==> src/rtl/outbuf_pkg.sv <==
// Shared types and sizing helpers for the output elastic buffer.
// The word width is set by NUM below (sign bit included: word is NUM+1 bits wide).
package outbuf_pkg;

  localparam int unsigned NUM    = 15;
  localparam int unsigned STAT_W = 32;

  typedef logic signed [NUM:0] word_t;

  function automatic int unsigned ptr_w(input int unsigned depth);
    return (depth > 1) ? $clog2(depth) : 1;
  endfunction

  function automatic int unsigned cnt_w(input int unsigned depth);
    return $clog2(depth + 1);
  endfunction

endpackage

==> src/rtl/outbuf_fifo_if.sv <==
// Core-side and downstream-side valid/stop handshake of the output buffer.
// master is the buffer, slave is the surrounding core/consumer pair.
interface outbuf_fifo_if;
  import outbuf_pkg::*;

  word_t cdata;
  logic  cvalid;
  logic  cstop;
  word_t odata;
  logic  ovalid;
  logic  ostop;

  modport master (input cdata, cvalid, ostop, output cstop, odata, ovalid);
  modport slave  (output cdata, cvalid, ostop, input cstop, odata, ovalid);

endinterface

==> src/rtl/outbuf_mem.sv <==
// DEPTH-entry word storage: one synchronous write port, combinational read by address.
module outbuf_mem
  import outbuf_pkg::*;
#(
  parameter int unsigned DEPTH = 4
) (
  input  logic                      clk,
  input  logic                      we,
  input  logic [ptr_w(DEPTH)-1:0]   waddr,
  input  word_t                     wdata,
  input  logic [ptr_w(DEPTH)-1:0]   raddr,
  output word_t                     rdata
);

  word_t mem [DEPTH];

  always_ff @(posedge clk) begin
    if (we) mem[waddr] <= wdata;
  end

  assign rdata = mem[raddr];

endmodule

==> src/rtl/outbuf_fifo.sv <==
// Output-side elastic buffer with a registered head stage and registered cstop.
// Optional OUTBUF_STATS_EN adds saturating nxfer/nstall/nblock event counters.
module outbuf_fifo
  import outbuf_pkg::*;
#(
  parameter int unsigned DEPTH = 4,
  parameter int unsigned AFULL = DEPTH - 1
) (
  input  logic                     clk,
  input  logic                     rst,
  input  logic                     flush,
  outbuf_fifo_if.master            bus,
  output logic [cnt_w(DEPTH)-1:0]  level,
  output logic                     afull
`ifdef OUTBUF_STATS_EN
  ,
  output logic [STAT_W-1:0]        nxfer,
  output logic [STAT_W-1:0]        nstall,
  output logic [STAT_W-1:0]        nblock
`endif
);

  localparam int unsigned PTR_W = ptr_w(DEPTH);
  localparam int unsigned CNT_W = cnt_w(DEPTH);

  logic [PTR_W-1:0] wp, rp, rp_n;
  logic [CNT_W-1:0] cnt, cnt_n;
  logic             wr, rd;
  word_t            mem_rdata;

  assign wr   = bus.cvalid && !bus.cstop && !flush;
  assign rd   = bus.ovalid && !bus.ostop;
  assign rp_n = rd ? rp + PTR_W'(1) : rp;

  always_comb begin
    cnt_n = cnt;
    case ({wr, rd})
      2'b10:   cnt_n = cnt + CNT_W'(1);
      2'b01:   cnt_n = cnt - CNT_W'(1);
      default: cnt_n = cnt;
    endcase
  end

  outbuf_mem #(.DEPTH(DEPTH)) u_mem (
    .clk   (clk),
    .we    (wr),
    .waddr (wp),
    .wdata (bus.cdata),
    .raddr (rp_n),
    .rdata (mem_rdata)
  );

  // Head reload bypasses the array when the incoming word becomes the new head.
  always_ff @(posedge clk) begin
    if (rst || flush) begin
      wp        <= '0;
      rp        <= '0;
      cnt       <= '0;
      bus.ovalid <= 1'b0;
      bus.cstop <= 1'b0;
      afull     <= 1'b0;
      bus.odata <= '0;
    end else begin
      if (wr) wp <= wp + PTR_W'(1);
      rp         <= rp_n;
      cnt        <= cnt_n;
      bus.ovalid <= (cnt_n != '0);
      bus.cstop  <= (cnt_n == CNT_W'(DEPTH));
      afull      <= (cnt_n >= CNT_W'(AFULL));
      if (rd || (wr && cnt == '0))
        bus.odata <= (wr && wp == rp_n) ? bus.cdata : mem_rdata;
    end
  end

  assign level = cnt;

`ifdef OUTBUF_STATS_EN
  // Event counters survive flush and stick at all-ones.
  always_ff @(posedge clk) begin
    if (rst) begin
      nxfer  <= '0;
      nstall <= '0;
      nblock <= '0;
    end else begin
      if (rd && nxfer != '1)                      nxfer  <= nxfer + STAT_W'(1);
      if (bus.ovalid && bus.ostop && nstall != '1) nstall <= nstall + STAT_W'(1);
      if (bus.cvalid && bus.cstop && nblock != '1) nblock <= nblock + STAT_W'(1);
    end
  end
`endif

endmodule

==> src/flat_wrapper.sv <==
// flat-port wrapper written by rule: the top's interface ports become plain ports
module outbuf_fifo_flat import outbuf_pkg::*;
#(
  parameter int unsigned DEPTH = 4,
  parameter int unsigned AFULL = DEPTH - 1
)
  (clk, rst, flush, level, afull, bus_cdata, bus_cvalid, bus_ostop, bus_cstop, bus_odata, bus_ovalid);
  outbuf_fifo_if bus_i ();
  input  logic clk;
  input  logic rst;
  input  logic flush;
  output logic [cnt_w(DEPTH)-1:0] level;
  output logic afull;
  input wire logic [$bits(bus_i.cdata)-1:0] bus_cdata;
  input wire logic [$bits(bus_i.cvalid)-1:0] bus_cvalid;
  input wire logic [$bits(bus_i.ostop)-1:0] bus_ostop;
  output wire logic [$bits(bus_i.cstop)-1:0] bus_cstop;
  output wire logic [$bits(bus_i.odata)-1:0] bus_odata;
  output wire logic [$bits(bus_i.ovalid)-1:0] bus_ovalid;
  assign bus_i.cdata = bus_cdata;
  assign bus_i.cvalid = bus_cvalid;
  assign bus_i.ostop = bus_ostop;
  assign bus_cstop = bus_i.cstop;
  assign bus_odata = bus_i.odata;
  assign bus_ovalid = bus_i.ovalid;
  outbuf_fifo #(.DEPTH(DEPTH), .AFULL(AFULL)) u_core (.clk(clk), .rst(rst), .flush(flush), .bus(bus_i), .level(level), .afull(afull));
endmodule
==> config.mk <==
export PLATFORM = ihp-sg13g2
export DESIGN_NAME = outbuf_fifo_flat
export DESIGN_NICKNAME = d
export VERILOG_FILES = /design/src/rtl/outbuf_pkg.sv /design/src/rtl/outbuf_fifo_if.sv /design/src/rtl/outbuf_mem.sv /design/src/rtl/outbuf_fifo.sv /design/src/flat_wrapper.sv
export SDC_FILE = /design/constraint.sdc
export NUM_CORES = 1
export LEC_CHECK = 0
export BUFFER_PORTS_ARGS = -buffer_cell sg13g2_buf_2
export CAP_MARGIN = 20
export CORE_UTILIZATION = 50
export DETAILED_ROUTE_END_ITERATION = 6
export PLACE_DENSITY_LB_ADDON = 0.15
export SKIP_CTS_REPAIR_TIMING = 1
export SYNTH_ARGS = -nofsm -noshare
export SYNTH_HDL_FRONTEND = slang
export SYNTH_SLANG_ARGS = --single-unit
==> constraint.sdc <==
create_clock -name clk -period 1.8 [get_ports clk]
set_input_delay 0.18 -clock clk [delete_from_list [all_inputs] [get_ports clk]]
set_output_delay 0.18 -clock clk [all_outputs]
set_load 0.02 [all_outputs]
==> impl_metrics.json, run 1 <==
{
  "outcome": "complete, but fails checks",
  "violations": "fanout limit",
  "syn_inst": 519,
  "sequentialPowerShare_pct": 65.2,
  "numCtsBuffers": 17,
  "root_buffer": "buf_4",
  "ys.flop_type": "dfrbpq_1",
  "regToRegStartpoint": "u_core.bus.ovalid",
  "drc": 0,
  "num_tap_cells": 0,
  "cts_tree": "done",
  "final_area_sq_um": 10400,
  "p_leak_nw": 501,
  "switching_share_pct": 17.8,
  "grt-ovfl-total": 0,
  "min_to": "u_core.u_mem.mem[0][4]",
  "tightest_slew_ns": 0.294,
  "hold_viol": 0,
  "route.metal4.wl_um": 589,
  "n_fill_cell": 980,
  "syn_to_final_growth_pct": 14.5,
  "fin_crit_ns": 1.51,
  "ir_drop_mv": 14.7,
  "setup_violations": 0,
  "max_freq_mhz": 661,
  "cp_slowest_cell": "nor2b_2",
  "ys_seq_area_share_pct": 48.4,
  "wl_metal2_um": 9060,
  "setup_tns_ns": 0,
  "p_per_area_nw_per_um2": 458,
  "grtUsageTotal_pct": 8.05,
  "yosysWarnings": 1,
  "regToRegSetupSlack_ns": 0.29,
  "drv_fanout": 1,
  "crit_buf_inv": 3,
  "ant_nets": 0,
  "busiest_layer": "Metal2",
  "cp_max_fo": 8,
  "grt_use_metal2_pct": 21.5,
  "path_common_cell": "buf_1",
  "rows": 35,
  "grt_max_degree": 17,
  "drt-pass1-iter-count": 5,
  "clock_latency_ns": 0.34,
  "synth_area_per_cell_sq_um": 17.5,
  "io_buffers": 42,
  "worstPathArrival_ns": 1.72,
  "initial_core_util_pct": 51.2,
  "dp_hpwl_um": 12800,
  "antenna_cells": 0,
  "slew_violations": 0,
  "final_net_count": 704,
  "die-height_um": 170,
  "first_global_vias": 4145,
  "path_cells": "nor2b_2 -> buf_1 -> buf_1 -> buf_1 -> nand2_1 -> nand4_1 -> nand4_1 -> o21ai_1",
  "synth_cell_types": 32,
  "yosys.area.top_type_share_pct": 48.4,
  "fin_crit_sh_pct": 84.1,
  "yosysTopAreaCell": "dfrbpq_1",
  "pwr-share-clk_pct": 25.1,
  "wl_um": 16600,
  "worstSetupPathType": "flop to flop",
  "comb_power_share_pct": 9.8,
  "core_area_sq_um": 17800,
  "cp.depth": 8,
  "ys_ff_latch": 90,
  "drive_gt1_share_pct": 10.3,
  "relSlewSlack_pct": 88.3,
  "p_switching_uw": 850,
  "min_from": "bus_cdata[4]",
  "netlist_area_sq_um": 9100,
  "finClkSkew_ns": 0.00453,
  "crit_family": "buffers and inverters",
  "clock_sinks": 90,
  "grtUsagemetal3_pct": 11.8,
  "ios": 43,
  "dp_slack_ns": 0.296,
  "cp_slowest_stage_delay_ns": 0.21,
  "grt_util_metal4_pct": 0,
  "cts_buffer_depth": 2,
  "start_kind": "flop",
  "h-tree-depth": 4,
  "metal3WireLength_um": 6990,
  "worst_hold_path_type": "primary input to flop",
  "placed_area_sq_um": 10000,
  "end_kind": "flop",
  "antenna_found_initial": 0,
  "wl_per_cell_um": 24.2,
  "vias": 4129,
  "holdPathStages": 2,
  "grt_pass1_wl_um": 26800,
  "die_x_um": 170,
  "vias_per_cell": 6.01,
  "rsz0062_at_grt": "no",
  "die_area_sq_um": 28900,
  "cellInternalPower_mw": 3.92,
  "fin_ws_ns": 0.287,
  "r2r_cells": 8,
  "gp_congestion": 0.466,
  "path_clk_slew_ns": 0.04,
  "worstReg2RegEnd": "u_core.bus.odata[7]",
  "cp.required_ns": 2.01,
  "maxCapViolations": 0,
  "synth_area_leaders": "dfrbpq_1 48%, mux2_1 14%, nand2_1 7.2%",
  "drt_first_iter_violations": 254
}
-- worst max-delay path by stage --
stage,start,to,slack (ns)
final,u_core.bus.ovalid,u_core.bus.odata[7],0.29
after floorplan,u_core.bus.ovalid,u_core.bus.odata[0],0.58
after CTS,u_core.bus.ovalid,u_core.bus.odata[7],0.29
after detailed placement,bus_ostop,u_core.bus.odata[4],0.30
after global routing,u_core.bus.ovalid,u_core.bus.odata[15],0.14
after global placement,bus_ostop,u_core.bus.odata[7],0.34
-- registers in the layout (all words and copies together), names as in the netlist --
signal,count
u_core.u_mem.mem,64
u_core.bus.odata,16
u_core.level,3
u_core.rp,2
u_core.wp,2
u_core.afull,1
u_core.bus.cstop,1
u_core.bus.ovalid,1
-- per-layer routing --
metal,share of wire (%),vias up
Metal5,0,-
Metal4,3.5,0
Metal3,42,141
Metal2,54,1834
Metal1,-,2154
-- placed cells by master, fill, tap and decap left out, types with 7 or more instances in the layout --
master     n
inv_1     12
nand4_1   57
buf_1     59
xnor2_1    7
buf_8     16
and2_1    16
nand2_1   90
o21ai_1   32
dfrbpq_1  90
a22oi_1   19
mux2_1    69
nor2_1    21
buf_2     46
tiehi     90
nor3_1    35
-- per-stage QoR --
step                      power [mW]  hold WS [ns]  utilization [%]  instances
after global routing            4.97        0.0324             58.6        687
after CTS                       4.80        0.0515             58.6        687
after detailed placement        3.60         0.313             56.2        664
final                           4.77        0.0646             58.6        687
after global placement          3.58         0.308             56.2        664
after floorplan                 3.47         0.299                -        608
-- cell families after synthesis --
group / count (synthesis) / synth area share [%]
mux: 69 / 13.8
simple gates: 238 / 23.1
xor+xnor: 9 / 1.44
flops: 90 / 48.4
other cells: 1 / 0.0797
buf+inv: 55 / 6.92
compound gates: 57 / 6.23
-- power groups by stage --
stage | registers (mW) | clock network, mW | logic (mW)
2_1_floorplan | 3.11 | 0 | 0.355
3_3_place_gp | 3.14 | 0 | 0.447
3_5_place_dp | 3.14 | 0 | 0.460
4_1_cts | 3.11 | 1.23 | 0.465
5_1_grt | 3.13 | 1.32 | 0.519
6_report | 3.11 | 1.20 | 0.466
-- synthesized netlist by cell type, types with 3 or more instances --
master	number
xnor2_1	7
nor2_1	21
mux2_1	69
nand2b_1	3
nor3_1	35
buf_1	22
nand2_1	90
a21oi_1	3
o21ai_1	32
inv_1	6
dfrbpq_1	90
buf_2	13
buf_4	6
buf_8	6
nand4_1	57
a22oi_1	19
nor2b_2	3
and2_1	16
-- layout make-up --
cell class | count | area [sq um] | area share (%)
timing repair buffer | 105 | 846 | 8.11
clock inverter | 6 | 32.7 | 0.313
sequential | 90 | 4410 | 42.3
clock buffer | 17 | 392 | 3.76
multi-input combinational | 373 | 4060 | 38.9
inverter | 6 | 32.7 | 0.313
tie | 90 | 653 | 6.27
-- worst reg2reg max path: cells and delay by family (launching register included) --
family,cells,stage delay (ns)
AND/OR/NAND/NOR,4,0.50
buffers and inverters,3,0.59
AO/OA/AOI/OAI,1,0.11
flip-flops,1,0.20
Power figures use the tool's default switching activity.
==> run 2: changes to the inputs <==
--- a/config.mk
+++ b/config.mk
@@ -5,6 +5,7 @@
 export SDC_FILE = /design/constraint.sdc
 export NUM_CORES = 1
 export LEC_CHECK = 0
+export ABC_AREA = 1
 export BUFFER_PORTS_ARGS = -buffer_cell sg13g2_buf_2
 export CAP_MARGIN = 20
 export CORE_UTILIZATION = 50
==> constraint.sdc (replaced) <==
create_clock -name clk -period 1.3 [get_ports clk]
set_input_delay 0.13 -clock clk [delete_from_list [all_inputs] [get_ports clk]]
set_output_delay 0.13 -clock clk [all_outputs]
set_load 0.02 [all_outputs]
==> run 2 against run 1 <==
Effect of this change: the run still ends with fanout limit unresolved; combinational power up 42%; count of clock-buffer cells in the layout unchanged; hold slack worse by 0.018 ns; final area down 1.4%; register-to-register slack worse by 0.20 ns; clock power up 38%; synthesized area down 8.7%; via count down 2.8%; routed wire length down 2.2%; critical endpoint is now u_core.bus.odata[6]; largest power group unchanged; highest routed layer is now Metal5.
==> impl_metrics.json, run 2 <==
{
  "drv_fanout": 1,
  "tightest_slew_ns": 0.226,
  "largest-register": "u_core.u_mem.mem",
  "crit_buf_inv": 3,
  "ios": 43,
  "drt-pass1-iter-count": 4,
  "ys.flop_type": "dfrbpq_1",
  "path_cells": "inv_1 -> nor2_2 -> nand3_1 -> nand2_1 -> buf_8 -> buf_2 -> nand3_1 -> nand2_1 -> nand2_1 -> nor2b_1 -> nor2_1",
  "p_leak_nw": 406,
  "root_buffer": "buf_4",
  "clock_sinks": 90,
  "dp_hpwl_um": 12900,
  "cp.required_ns": 1.51,
  "vias_per_cell": 5.37,
  "ys_ff_latch": 90,
  "layout_commonest_cell": "nand2_1",
  "relSlewSlack_pct": 91.0,
  "hold_viol": 0,
  "cp_max_fo": 8,
  "cts_tree": "done",
  "core_area_sq_um": 16000,
  "timing.hold.ws_ns": 0.0469,
  "netlist_top_cells_count": "135 x nand2_1, 90 x dfrbpq_1, 83 x o21ai_1, 56 x nand3_1, 37 x inv_1",
  "h-tree-depth": 4,
  "yosysMostFrequentCell": "nand2_1",
  "multiInputGateArea_sq_um": 3360,
  "grt_pass1_wl_um": 26300,
  "grtUsageTotal_pct": 8.63,
  "end_kind": "flop",
  "outcome": "complete, but fails checks",
  "numCtsBuffers": 17,
  "synth_cell_types": 26,
  "crit_family": "simple AND/OR/NAND/NOR gates",
  "grt-ovfl-total": 0,
  "final_net_count": 764,
  "largest_reg_flops": 64,
  "syn_inst": 556,
  "p_per_area_nw_per_um2": 627,
  "total_power_mw": 6.45,
  "rows": 33,
  "drc": 0,
  "drive_gt1_share_pct": 14.6,
  "max_freq_mhz": 825,
  "num_tap_cells": 0,
  "cp_slowest_cell": "dfrbpq_2",
  "netlist_area_sq_um": 8320,
  "drt_first_iter_violations": 236,
  "seq_area_sq_um": 4410,
  "fin_crit_ns": 1.21,
  "dp_slack_ns": -0.000312,
  "ys_seq_area_share_pct": 53.0,
  "path_common_cell": "nand2_1",
  "worst_hold_path_type": "primary input to flop",
  "yosysTopAreaCell": "dfrbpq_1",
  "yosysWarnings": 1,
  "cts_buffer_depth": 2,
  "clock_latency_ns": 0.34,
  "synth_area_per_cell_sq_um": 15.0,
  "maxCapViolations": 0,
  "syn_to_final_growth_pct": 23.6,
  "antenna_found_initial": 0,
  "wl_um": 16300,
  "ant_nets": 0,
  "grt_max_degree": 17,
  "setup_violations": 0,
  "ir_drop_mv": 16.7,
  "antenna_cells": 0,
  "fin_crit_sh_pct": 93.2,
  "start_kind": "flop",
  "path_clk_slew_ns": 0.04,
  "gp_congestion": 0.474,
  "initial_core_util_pct": 51.8,
  "n_fill_cell": 875,
  "first_global_vias": 4071,
  "worstSetupPathType": "flop to flop",
  "fin_ws_ns": 0.0879,
  "synth_area_leaders": "dfrbpq_1 53%, nand2_1 12%, o21ai_1 9.1%",
  "io_buffers": 42,
  "worstPathArrival_ns": 1.42,
  "wl_per_cell_um": 21.8,
  "vias": 4013,
  "die_area_sq_um": 26900,
  "finClkSkew_ns": 0.00448,
  "cp_slowest_stage_delay_ns": 0.21,
  "die_x_um": 164,
  "die-height_um": 164,
  "violations": "fanout limit",
  "yosys.area.top_type_share_pct": 53.0,
  "slew_violations": 0,
  "mostFrequentLayoutCells": "135 x nand2_1, 90 x tiehi, 88 x dfrbpq_1"
}
-- run 2: cell types whose count changed after synthesis, sizes merged, moves of 15 or more --
cell and change:
nand2b +22, o21ai +51, nor3 -35, mux2 -68, nand4 -56, and2 -15
nand3 +54, nand3b +16, inv +32, a22oi -19, a21oi +15, nand2 +50
-- run 2: worst min-delay path, stage by stage --
cell	delay (ns)
buf_2	0.07
inv_1	0.08
o21ai_1	0.07
-- run 2: layer usage --
layer	wire length (um)	GRT usage, %	vias to the layer above	part of all wire (%)
Metal1	-	-	2166	-
Metal2	9610	23.9	1783	59
Metal3	6260	11.9	62	38
Metal4	385	0.102	2	2.4
Metal5	12	0	-	0.074
-- run 2: cell type report --
| type | instances | area share (%) |
|---|---|---|
| flip-flops and latches | 90 | 42.9 |
| tie cells | 90 | 6.35 |
| clock buffers | 17 | 3.81 |
| multi-input cells | 390 | 32.7 |
| inverters | 38 | 2.03 |
| clock inverters | 6 | 0.318 |
| repair buffers | 116 | 11.8 |
-- run 2: kinds of logic after synthesis --
logic type                after synthesis  synth area share, %
and+or+nand+nor                       284                 28.5
AOI/OAI and AO/OA                     102                 11.2
DFF                                    90                 53.0
buffers and inverters                  75                 6.44
xor gates and xnor gates                3                0.524
muxes                                   1                0.218
other                                   1               0.0873
-- run 2: final timing paths --
check / start / endpoint / slack, ns / cells after the start
setup / recovery: u_core.bus.ovalid / u_core.bus.odata[6] / 0.09 / 11
hold / removal: bus_cdata[6] / u_core.u_mem.mem[1][6] / 0.05 / 3
setup reg to reg: u_core.bus.ovalid / u_core.bus.odata[6] / 0.09 / 11
hold reg to reg: u_core.u_mem.mem[3][6] / u_core.u_mem.mem[3][6] / 0.29 / 2
-- run 2: stage by stage --
stage / instances / TNS [ns] / util, % / area [sq um]
floorplan: 645 / 0 / - / 8960
global placement: 719 / 0 / 60.7 / 9750
detailed placement: 719 / -0.000312 / 60.7 / 9750
CTS: 742 / -0.0298 / 63.4 / 10200
global route: 747 / -0.0308 / 64.1 / 10300
finish: 747 / 0 / 64.1 / 10300
-- run 2: power by group --
group          switching, mW  internal [mW]
clock network          0.714          0.943
logic                  0.371          0.290
registers             0.0835           4.05
total                   1.17           5.28
==> run 3: changes to the inputs <==
--- a/config.mk
+++ b/config.mk
@@ -8,7 +8,7 @@
 export ABC_AREA = 1
 export BUFFER_PORTS_ARGS = -buffer_cell sg13g2_buf_2
 export CAP_MARGIN = 20
-export CORE_UTILIZATION = 50
+export CORE_UTILIZATION = 40
 export DETAILED_ROUTE_END_ITERATION = 6
 export PLACE_DENSITY_LB_ADDON = 0.15
 export SKIP_CTS_REPAIR_TIMING = 1
==> run 3 against run 2 <==
Effect of this change: the flow still finishes with violations (fanout limit); global-route usage fell by 1.5 points; largest cell class unchanged; sequential cell count did not move; final cell count rose by 0.94%; non-clock buffer count rose by 7; critical endpoint is now u_core.bus.odata[3]; setup slack improved by 0.0020 ns; largest power group unchanged.
==> impl_metrics.json, run 3 (synthesis gave the netlist of run 2 again) <==
{
  "violations": "fanout limit",
  "slew_violations": 0,
  "path_common_cell": "nand2_1",
  "r2r_cells": 12,
  "mostFrequentLayoutCells": "125 x nand2_1, 90 x tiehi, 88 x dfrbpq_1",
  "path_cells": "nand3_1 -> buf_2 -> nand2_1 -> nand2_2 -> buf_8 -> buf_8 -> nand2_1 -> nor2b_1 -> nor2_1 -> nand2_1 -> nand2_2 -> a21oi_1",
  "ir_drop_mv": 56.3,
  "clock_latency_ns": 0.30,
  "finClkSkew_ns": 0.00390,
  "numCtsBuffers": 17,
  "h-tree-depth": 4,
  "wl_per_cell_um": 21.8,
  "largest-register": "u_core.u_mem.mem",
  "clock_sinks": 90,
  "io_buffers": 42,
  "core_area_sq_um": 20100,
  "largest_reg_flops": 64,
  "wl_um": 16400,
  "metal3WireLength_um": 6970,
  "die_x_um": 179,
  "total_power_mw": 7.51,
  "gp_congestion": 0.455,
  "fin_crit_sh_pct": 93.1,
  "regToRegStartpoint": "u_core.bus.ovalid",
  "layout_commonest_cell": "nand2_1",
  "cp.required_ns": 1.48,
  "wl_metal2_um": 9100,
  "end_kind": "flop",
  "die-height_um": 179,
  "cts_buffer_depth": 2,
  "regToRegSetupSlack_ns": 0.09,
  "syn_to_final_growth_pct": 30.2,
  "antenna_cells": 0,
  "grt_max_degree": 17,
  "rsz0062_at_grt": "yes",
  "grt_pass1_wl_um": 26000,
  "endpoint": "u_core.bus.odata[3]",
  "ant_nets": 0,
  "drive_gt1_share_pct": 16.7,
  "max_freq_mhz": 826,
  "ios": 43,
  "worstReg2RegEnd": "u_core.bus.odata[3]",
  "worstSetupPathType": "flop to flop",
  "rows": 37,
  "route.metal4.wl_um": 354,
  "maxCapViolations": 0,
  "path_clk_slew_ns": 0.03,
  "die_area_sq_um": 32100,
  "relSlewSlack_pct": 89.3,
  "antenna_found_initial": 0,
  "worst_hold_path_type": "primary input to flop",
  "p_leak_nw": 644,
  "fin_crit_ns": 1.21,
  "hold_viol": 0,
  "cp_slowest_stage_delay_ns": 0.20,
  "final_net_count": 771,
  "cts_tree": "done",
  "setup_violations": 0,
  "drt-pass1-iter-count": 4,
  "cp_max_fo": 8,
  "grt-ovfl-total": 0,
  "drv_fanout": 1,
  "first_global_vias": 3995,
  "p_per_area_nw_per_um2": 694,
  "dp_hpwl_um": 12400,
  "drc": 0,
  "n_fill_cell": 1143,
  "critPathLaunch": "u_core.bus.ovalid",
  "drt_first_iter_violations": 134,
  "holdPathStages": 3,
  "cp_slowest_cell": "dfrbpq_2",
  "outcome": "complete, but fails checks",
  "worstPathArrival_ns": 1.39,
  "num_tap_cells": 0,
  "start_kind": "flop",
  "vias_per_cell": 5.32,
  "tightest_slew_ns": 0.267,
  "vias": 4010,
  "initial_core_util_pct": 41.4,
  "final_util_pct": 53.9,
  "root_buffer": "buf_8",
  "grtUsageTotal_pct": 7.12
}
## run 3: cell types whose count changed in the layout (fill, tap and decap cells not counted), sizes merged
cell and change:
buf +7
## run 3: worst max-delay path, delay by kind of cell, from the launching register on
kind / cells / cell delay, ns
AND/OR/NAND/NOR: 8 / 0.52
buffers and inverters: 3 / 0.32
flip-flops: 1 / 0.20
AO/OA/AOI/OAI: 1 / 0.06
## run 3: cell type report
cell class | count | area (sq um) | share of cell area (%)
Timing Repair Buffer | 123 | 1370 | 12.6
Clock buffer | 17 | 749 | 6.92
Tie cell | 90 | 653 | 6.03
Sequential cell | 90 | 4410 | 40.8
Inverter | 38 | 209 | 1.93
Clock inverter | 6 | 32.7 | 0.302
Multi-Input combinational cell | 390 | 3400 | 31.4
## run 3: per-layer routing
metal | global-route usage, % | part of all wire, % | vias to the layer above
Metal3 | 11.2 | 42 | 73
Metal2 | 18.0 | 55 | 1754
Metal1 | - | - | 2181
Metal4 | 0 | 2.2 | 2
Metal5 | 0 | 0.049 | -
## run 3: worst min-delay path by stage
stage                                        from  slack, ns                 endpoint
after floorplan            u_core.u_mem.mem[1][0]       0.27   u_core.u_mem.mem[1][0]
after global placement    u_core.u_mem.mem[2][12]       0.27  u_core.u_mem.mem[2][12]
after detailed placement  u_core.u_mem.mem[2][13]       0.28  u_core.u_mem.mem[2][13]
after CTS                           bus_cdata[12]       0.07  u_core.u_mem.mem[0][12]
after global routing                bus_cdata[12]       0.07  u_core.u_mem.mem[0][12]
final                                bus_cdata[1]       0.09   u_core.u_mem.mem[1][1]
## run 3: stage by stage
| step | cell area [sq um] | hold WS, ns | cells | setup slack [ns] | setup TNS (ns) |
|---|---|---|---|---|---|
| 6_report | 10800 | 0.0913 | 754 | 0.0899 | 0 |
| 5_1_grt | 10800 | 0.0730 | 754 | -0.0285 | -0.193 |
| 4_1_cts | 10500 | 0.0706 | 741 | -0.118 | -0.695 |
| 3_5_place_dp | 9740 | 0.280 | 718 | -0.0883 | -0.511 |
| 3_3_place_gp | 9730 | 0.274 | 717 | -0.0354 | -0.154 |
| 2_1_floorplan | 8960 | 0.266 | 645 | 0.0628 | 0 |
## run 3: report_power, final
group / internal, mW / total, mW / switching [mW]
registers: 4.06 / 4.13 / 0.0773
clock network: 1.85 / 2.72 / 0.868
logic: 0.299 / 0.657 / 0.358
total: 6.21 / 7.51 / 1.30
